<file path="src/rtl/ram_byte_loader.sv">
// ram_byte_loader
//   Write-side feeder for the message RAM. Collects a byte stream over a
//   valid/ready handshake, packs BPW bytes MSB-first into one msg_width-bit
//   word and writes the words to RAM addresses 0 .. mem_height-1 in order,
//   then reports completion. Every output is launched from posedge clk so it
//   is stable across the RAM's negedge write.
//
//   Build option: define CHECKSUM_EN to append one extra (unwritten) word to
//   every load that is compared against the running sum of all written words.
//   Without it load_err is tied low.
//
// Ports
//   clk         clock, all state changes on posedge
//   rst_n       asynchronous active-low reset
//   start       single-cycle pulse, begins a load (honoured in IDLE/DONE only)
//   byte_in     incoming byte
//   byte_valid  byte_in is valid this cycle
//   byte_ready  block accepts a byte this cycle (state decode only)
//   we          RAM write enable, one clock per word
//   w_addr      RAM write address
//   data_in     RAM write data, holds its last value between writes
//   load_busy   load in progress
//   load_done   all words written, sticky until the next start
//   load_err    checksum mismatch (CHECKSUM_EN builds only)
module ram_byte_loader #(
    parameter int msg_width  = 16,
    parameter int mem_height = 32,
    parameter int addr       = 5
) (
    input  logic                 clk,
    input  logic                 rst_n,
    input  logic                 start,
    input  logic [7:0]           byte_in,
    input  logic                 byte_valid,
    output logic                 byte_ready,
    output logic                 we,
    output logic [addr-1:0]      w_addr,
    output logic [msg_width-1:0] data_in,
    output logic                 load_busy,
    output logic                 load_done,
    output logic                 load_err
);

    localparam int BPW = msg_width / 8;
    localparam int CW  = (BPW > 1) ? $clog2(BPW) : 1;
    localparam logic [CW-1:0]   LAST_BYTE = CW'(BPW - 1);
    localparam logic [addr-1:0] LAST_ADDR = addr'(mem_height - 1);

    typedef enum logic [2:0] {
        IDLE,
        ASSEMBLE,
        WRITE,
        CHECK,
        DONE
    } state_t;

    state_t                 state;
    logic [CW-1:0]          cnt;
    // Only the bytes already received for the current word are kept; the
    // incoming byte completes the word directly from byte_in.
    logic [msg_width-9:0]   shreg;
    logic [msg_width-1:0]   word_next;
    logic                   xfer;

`ifdef CHECKSUM_EN
    logic [msg_width-1:0]   csum;
    logic                   err_q;
    assign load_err = err_q;
`else
    assign load_err = 1'b0;
`endif

    assign byte_ready = (state == ASSEMBLE) || (state == CHECK);
    assign load_busy  = (state == ASSEMBLE) || (state == WRITE) || (state == CHECK);

    always_comb begin
        word_next = {shreg, byte_in};
        xfer      = byte_valid && byte_ready;
    end

    always_ff @(posedge clk or negedge rst_n) begin
        if (!rst_n) begin
            state     <= IDLE;
            cnt       <= '0;
            shreg     <= '0;
            we        <= 1'b0;
            w_addr    <= '0;
            data_in   <= '0;
            load_done <= 1'b0;
`ifdef CHECKSUM_EN
            csum      <= '0;
            err_q     <= 1'b0;
`endif
        end else begin
            case (state)
                IDLE, DONE: begin
                    if (start) begin
                        w_addr    <= '0;
                        cnt       <= '0;
                        load_done <= 1'b0;
`ifdef CHECKSUM_EN
                        csum      <= '0;
                        err_q     <= 1'b0;
`endif
                        state     <= ASSEMBLE;
                    end
                end

                ASSEMBLE: begin
                    if (xfer) begin
                        shreg <= word_next[msg_width-9:0];
                        if (cnt == LAST_BYTE) begin
                            data_in <= word_next;
                            we      <= 1'b1;
                            cnt     <= '0;
`ifdef CHECKSUM_EN
                            csum    <= csum + word_next;
`endif
                            state   <= WRITE;
                        end else begin
                            cnt <= cnt + CW'(1);
                        end
                    end
                end

                WRITE: begin
                    we <= 1'b0;
                    if (w_addr == LAST_ADDR) begin
`ifdef CHECKSUM_EN
                        state     <= CHECK;
`else
                        load_done <= 1'b1;
                        state     <= DONE;
`endif
                    end else begin
                        w_addr <= w_addr + addr'(1);
                        state  <= ASSEMBLE;
                    end
                end

`ifdef CHECKSUM_EN
                // Trailing checksum word: assembled like data but never written.
                CHECK: begin
                    if (xfer) begin
                        shreg <= word_next[msg_width-9:0];
                        if (cnt == LAST_BYTE) begin
                            cnt       <= '0;
                            err_q     <= (word_next != csum);
                            load_done <= 1'b1;
                            state     <= DONE;
                        end else begin
                            cnt <= cnt + CW'(1);
                        end
                    end
                end
`endif

                default: state <= IDLE;
            endcase
        end
    end

endmodule

</file>
<file path="config.mk">
export PLATFORM = asap7
export DESIGN_NAME = ram_byte_loader
export DESIGN_NICKNAME = d
export VERILOG_FILES = /design/src/rtl/ram_byte_loader.sv
export SDC_FILE = /design/constraint.sdc
export NUM_CORES = 1
export LEC_CHECK = 0
export ABC_AREA = 0
export BUFFER_PORTS_ARGS = -buffer_cell BUFx2_ASAP7_75t_R
export CORE_MARGIN = 1.5
export CORE_UTILIZATION = 59
export CORNER = TC
export CTS_CLUSTER_SIZE = 30
export DETAILED_ROUTE_END_ITERATION = 7
export HOLD_SLACK_MARGIN = 8.0
export PLACE_DENSITY = 0.95
export SYNTH_ARGS = -nofsm -noshare
export SYNTH_HDL_FRONTEND = slang
export SYNTH_SLANG_ARGS = --single-unit
</file>
<file path="constraint.sdc">
# times in ps, capacitances in fF
create_clock -name clk -period 424 [get_ports clk]
set_input_delay 63.6 -clock clk [delete_from_list [all_inputs] [get_ports clk]]
set_output_delay 63.6 -clock clk [all_outputs]
set_load 10 [all_outputs]
</file>
==> impl_metrics.ini, run 1 <==
[critical_path]
cp.arrival_ps = 332
worst-r2r-cell-count = 4
timing.critical_path.to_type = flip-flop
crit_path_max_fanout = 18
data_required_time_of_the_critical_path_ps = 460
critical_path_class = reg -> reg
setup.worst_path.start_class = flip-flop

[timing]
fin_crit_ps = 296
final_hold_viol_count = 0
maxClockFrequency_mhz = 3370
clock_skew_ps = 3.98
slew_viol_final = 0
max-slew-margin-rel_pct = 54.1
setup_violations = 0
fin_setup_tns_ps = 0
final.period_utilization_pct = 69.9
grt_setup_unrepaired = false
tightestPinTransition_ps = 147

[power]
total_power_mw = 0.506
internal_power_mw = 0.267
power.share.clock_pct = 11.3
combinational_power_share_pct = 53.2
power_switching_mw = 0.239
seq_power_share_pct = 35.5
pwr_density_cell_nw_per_um2 = 17400
power_switching_share_pct = 47.2
p_leak_nw = 18.3
ir_drop_mv = 5.85

[die]
fp.dieArea_um2 = 87.7
die_y_um = 9.37
initial_standard_cell_utilization_of_the_core_pct = 60.9
chipWidth_um = 9.37
coreArea_um2 = 39.2
ioPinCount = 38
rows = 23

[drt]
m4_wirelength_um = 49
route.detailed.drc = 0
m3RoutedLength_um = 186
antenna_left = 0
drtIter0Drc = 10
avgRoutedWirePerCell_um = 1.52
totalWireLength_um = 413
routedLengthm2_um = 148
average_via_count_per_standard_cell = 5.78
detailroute.via_count = 1566
drt_pass1_iterations = 2

[clocking]
path_clk_slew_ps = 31
h-tree-depth = 2
holdBufCountCts = 0
cts_buffer_depth = 2
cts-root-buf = BUFx2
clock_sink_count = 35
post_cts.resized_instances = 0
cts_tree = built
cts_buffers = 5
clkLatencyLatePin_ps = 52
post-cts-setup-buffer-count = 0

[synth]
ys.warnings.count = 1
async_reset_ff_share_pct = 100
ys_dominant_reg_cell = DFFASRHQNx1
ffs_latches_synth = 35
netlist_area_um2 = 23.9
syn-instance-count = 156
syn_avg_cell_area_um2 = 0.153
synth-seq-area-share_pct = 55.5
synth.lib_cells_used.distinct = 28

[finish]
final_nets = 236
fraction_of_layout_instances_using_a_drive_strength_above_1_pct = 35.6
antenna-diode-count = 0
post_layout_nonfiller_instances = 271
layout-area-overhead-vs-synth_pct = 21.5

[place]
dp_hpwl_um = 321
placed_cells_incl_taps = 263
port-buffer-count = 36
gp_routability_congestion = 0.478

[worst_hold_path]
hp-class = in -> reg
min_path_cells = 2

[global_routing]
global_route.usage.total_pct = 6.22
grt_first_pass_wirelength_um = 690
grt_start_max_net_pins = 36
gr-total-overflow = 0
first_global_vias = 1449

[run]
timing.max_cap.violations = 0

[run_status]
status = complete, no violations
placed cells by master (no fill, tap or decap), drive strengths merged:
| master | count |
|---|---|
| AND2 | 9 |
| AND3 | 4 |
| AND4 | 2 |
| AO21 | 12 |
| AO22 | 1 |
| AO32 | 1 |
| AOI21 | 9 |
| AOI211 | 3 |
| BUF | 44 |
| DFFASRHQN | 35 |
| INV | 29 |
| NOR2 | 10 |
| OA21 | 11 |
| OA211 | 1 |
| OAI21 | 1 |
| OAI22 | 2 |
| OR2 | 10 |
| OR3 | 2 |
| OR4 | 1 |
| OR5 | 1 |
| TIEHI | 35 |
| TIELO | 1 |
| XOR2 | 1 |
worst max-delay path: stages, from the launching register on:
cell         delay [ps]
DFFASRHQNx1          84
INVx2                14
OR5x1                97
INVx4                50
OA21x2               34
through the flow:
step	area, um2	util (%)	setup slack, ps	hold slack (ps)
after floorplan	25.4	-	191	42.4
after global placement	28.3	72.2	139	57.5
after detailed placement	28.3	72.2	132	57.8
after CTS	29.0	74.0	129	27.3
after global routing	29.0	74.0	119	23.2
final	29.0	74.0	128	27.6
path summary, 6_finish.rpt:
check | start | endpoint | slack [ps]
max in group asynchronous | rst_n | w_addr[4] | 357
max | state[2] | data_in[5] | 128
max reg2reg | state[2] | data_in[5] | 128
min | byte_in[7] | shreg[7] | 28
min in group asynchronous | rst_n | shreg[7] | 30
min reg2reg | shreg[2] | data_in[10] | 54
area by class of cell:
cell class	count	area (um2)
Timing Repair Buffer	36	2.62
Multi-Input combinational cell	81	8.16
Clock buffer	8	0.714
Fill cell	198	10.2
Tap cell	46	1.34
Inverter	29	1.36
Sequential cell	35	13.3
Tie cell	36	1.57
routing by layer:
metal / global-route usage (%) / vias up / part of all wire (%)
M7: 0 / - / 0
M5: 3.43 / 0 / 6.8
M3: 11.2 / 111 / 45
M6: 0 / 0 / 0
M4: 2.93 / 30 / 12
M2: 13.2 / 833 / 36
M1: - / 592 / -
power by group through the flow:
stage | clock network [mW] | registers (mW) | logic, mW
3_5_place_dp | 0 | 0.183 | 0.270
4_1_cts | 0.0574 | 0.180 | 0.271
5_1_grt | 0.0606 | 0.182 | 0.279
2_1_floorplan | 0 | 0.178 | 0.235
3_3_place_gp | 0 | 0.182 | 0.267
6_report | 0.0569 | 0.180 | 0.269
sequential cells by signal, indices dropped and copies added, names as in the netlist:
signal and cells:
we 1, state 3, data_in 16, w_addr 5
shreg 8, cnt 1, load_done 1
kinds of logic after synthesis:
family	share of synthesized area [%]
buffers and inverters	10.0
XOR/XNOR	0.671
AND/OR/NAND/NOR	14.6
flip-flops	55.5
AO/OA/AOI/OAI	18.9
other	0.366
cell usage after synthesis, drive strengths merged (2+ instances only):
cell | count | area, um2
AND2 | 9 | 0.787
AND3 | 4 | 0.350
AND4 | 2 | 0.204
AO21 | 12 | 1.05
AOI21 | 9 | 1.05
AOI211 | 3 | 0.525
BUF | 9 | 1.04
DFFASRHQN | 35 | 13.3
INV | 29 | 1.36
NOR2 | 10 | 0.875
OA21 | 11 | 1.12
OAI22 | 2 | 0.292
OR2 | 10 | 0.875
OR3 | 2 | 0.175
Note: power is estimated with default switching activity, not from simulation.
==> inputs of run 2 (changes only) <==
--- a/config.mk
+++ b/config.mk
@@ -5,15 +5,15 @@
 export SDC_FILE = /design/constraint.sdc
 export NUM_CORES = 1
 export LEC_CHECK = 0
-export ABC_AREA = 0
+export ABC_AREA = 1
 export BUFFER_PORTS_ARGS = -buffer_cell BUFx2_ASAP7_75t_R
 export CORE_MARGIN = 1.5
-export CORE_UTILIZATION = 59
+export CORE_UTILIZATION = 50
 export CORNER = TC
 export CTS_CLUSTER_SIZE = 30
 export DETAILED_ROUTE_END_ITERATION = 7
 export HOLD_SLACK_MARGIN = 8.0
-export PLACE_DENSITY = 0.95
+export PLACE_DENSITY = 0.87
 export SYNTH_ARGS = -nofsm -noshare
 export SYNTH_HDL_FRONTEND = slang
 export SYNTH_SLANG_ARGS = --single-unit
==> constraint.sdc (replaced) <==
# times in ps, capacitances in fF
create_clock -name clk -period 250 [get_ports clk]
set_input_delay 37.5 -clock clk [delete_from_list [all_inputs] [get_ports clk]]
set_output_delay 37.5 -clock clk [all_outputs]
set_load 10 [all_outputs]
==> run 2 against run 1 <==
Flip-flop and latch count did not move. Critical endpoint is now byte_ready. First-iteration DRC count grew to 2.6 times the previous value. Final cell count up 11%. Worst setup slack got worse by 120 ps. Die area up 14%. Combinational power grew 74%. Worst hold slack lost 9.8 ps. Design area rose by 8.8%. Critical path depth shrank 1. Sequential power increased by 61%.
==> impl_metrics.ini, run 2 <==
[run_status]
status = complete, no violations

[die]
chipWidth_um = 10.0
die_y_um = 10.0
initial_standard_cell_utilization_of_the_core_pct = 52.3
coreArea_um2 = 47.0
rows = 25
fp.dieArea_um2 = 100
ioPinCount = 38

[drt]
route.detailed.drc = 0
antenna_left = 0
drtIter0Drc = 26
average_via_count_per_standard_cell = 5.30
avgRoutedWirePerCell_um = 1.35
totalWireLength_um = 408
drt_pass1_iterations = 2
detailroute.via_count = 1601

[timing]
fin_setup_tns_ps = 0
grt_setup_unrepaired = false
max-slew-margin-rel_pct = 53.1
setup_violations = 0
maxClockFrequency_mhz = 4150
slew_viol_final = 0
clock_skew_ps = 4.91
final.period_utilization_pct = 96.4
fin_crit_ps = 241
tightestPinTransition_ps = 150
final_hold_viol_count = 0

[clocking]
clock_sink_count = 35
cts_buffer_depth = 2
cts-root-buf = BUFx2
cts_buffers = 5
clkLatencyLatePin_ps = 52
path_clk_slew_ps = 35
h-tree-depth = 2
cts_tree = built

[finish]
filler_cell_count = 267
final_cell_mix = 50 x BUFx2, 35 x DFFASRHQNx1, 35 x TIEHIx1
largest_register_ffs = 16
layout_top_registers = data_in: 16 flops, shreg: 8 flops, w_addr: 5 flops
antenna-diode-count = 0
leading_cell_type_in_the_layout_fill_and_taps_excluded = BUFx2
end_of_flow_core_utilization_pct = 67.2
fraction_of_layout_instances_using_a_drive_strength_above_1_pct = 32.1
post_layout_nonfiller_instances = 302
layout-area-overhead-vs-synth_pct = 28.5
largest_register = data_in
final_nets = 263

[place]
placed_cells_incl_taps = 282
dp_hpwl_um = 326
port-buffer-count = 36
gp_routability_congestion = 0.501

[global_routing]
first_global_vias = 1637
global_route.usage.total_pct = 5.47
gr-total-overflow = 0
grt_first_pass_wirelength_um = 703
grt_start_max_net_pins = 36

[synth]
ys.warnings.count = 1
syn-instance-count = 162
ys_dominant_reg_cell = DFFASRHQNx1
ffs_latches_synth = 35
synth_largest_area_cell = DFFASRHQNx1
synth-seq-area-share_pct = 53.9
yosys-top-cells-area = DFFASRHQNx1 54%, OAI21x1 11%, NAND2x1 9.6%
synth_top_area_share_pct = 53.9
ys_top_cells_by_count = 35 x DFFASRHQNx1, 27 x INVx1, 27 x NAND2x1
netlist_area_um2 = 24.6
async_reset_ff_share_pct = 100
synth.lib_cells_used.distinct = 25
syn_avg_cell_area_um2 = 0.152
synthMostInstantiatedCell = DFFASRHQNx1

[critical_path]
capturing_point_of_the_worst_reg2reg_path = state[0]
setup.worst_path.start_class = flip-flop
timing.critical_path.to_type = output port
critical_path_class = reg -> out
worst-r2r-cell-count = 6
setup.reg_to_reg.worst_slack_ps = 14
data_required_time_of_the_critical_path_ps = 213
worst_r2r_startpoint = state[0]
cp.arrival_ps = 203
crit_path_max_fanout = 4

[worst_hold_path]
min_delay_worst_endpoint = data_in[4]
hp-class = in -> reg
timing.hold.worst.start = byte_in[4]
min_path_cells = 4

[power]
total_power_mw = 0.861
pwr_density_cell_nw_per_um2 = 27200
p_leak_nw = 20.9
ir_drop_mv = 4.27

[run]
timing.max_cap.violations = 0
==> run 2: cell count changes after synthesis, sizes merged, moves of 3 or more <==
cell	before	now
AO21	12	0
AOI211	3	0
OAI21	1	23
OR2	10	1
NOR2	10	13
OA21	11	2
BUF	9	6
NAND2	0	29
==> run 2: layer usage <==
metal  part of all wire, %  up-vias  track usage, %  wire (um)
M7                       0        -               0          0
M6                       0        0               0          0
M5                     4.9        0            2.27         20
M4                     8.6       23            2.64         35
M3                      50       81            11.5        206
M2                      36      869            10.2        146
M1                       -      628               -          -
==> run 2: worst max-delay path, cell delays in order, from the launching register on <==
cell         delay (ps)
DFFASRHQNx1          85
INVx4                18
NOR2x2               11
BUFx2                36
==> run 2: how the worst max path moves through the flow <==
stage,start,endpoint
3_3_place_gp,state[0],state[0]
4_1_cts,state[2],load_busy
2_1_floorplan,w_addr[3],w_addr[2]
6_report,state[2],byte_ready
3_5_place_dp,state[0],state[0]
5_1_grt,state[2],byte_ready
==> run 2: cell families after synthesis <==
group | share of synthesized area, %
flip-flops | 53.9
AND/OR/NAND/NOR | 20.7
AO/OA/AOI/OAI | 15.6
other | 0.356
buffers and inverters | 9.37
==> run 2: power breakdown <==
group          leakage [nW]  switching (mW)  internal, mW  total [mW]
Combinational          14.1           0.326         0.141       0.467
Sequential             5.89          0.0450         0.244       0.289
Clock                 0.921          0.0558        0.0489       0.105
Total                  20.9           0.426         0.435       0.861
==> run 2: cell type report <==
class / instances / area, um2 / area share, %
clock inverter: 1 / 0.0875 / 0.277
sequential: 35 / 13.3 / 42.0
timing repair buffer: 54 / 4.13 / 13.1
tie: 36 / 1.57 / 4.98
inverter: 31 / 1.44 / 4.57
tap: 50 / 1.46 / 4.61
clock buffer: 7 / 0.714 / 2.26
multi-input combinational: 88 / 8.94 / 28.3
==> run 2: stage by stage <==
stage	hold WS [ps]	setup slack [ps]	area [um2]
global route	15.1	0.917	31.6
global placement	56.3	24.0	29.9
finish	17.8	9.02	31.6
detailed placement	56.9	20.7	29.9
floorplan	16.3	6.64	26.1
CTS	17.3	8.41	31.6
==> run 2: what timing repair did <==
action	CTS	global route
hold endpoints to repair	19	0
setup endpoints to repair	1	1
hold buffers	10	0
pin swaps	0	0
gates resized for setup	0	1
setup buffers	2	0
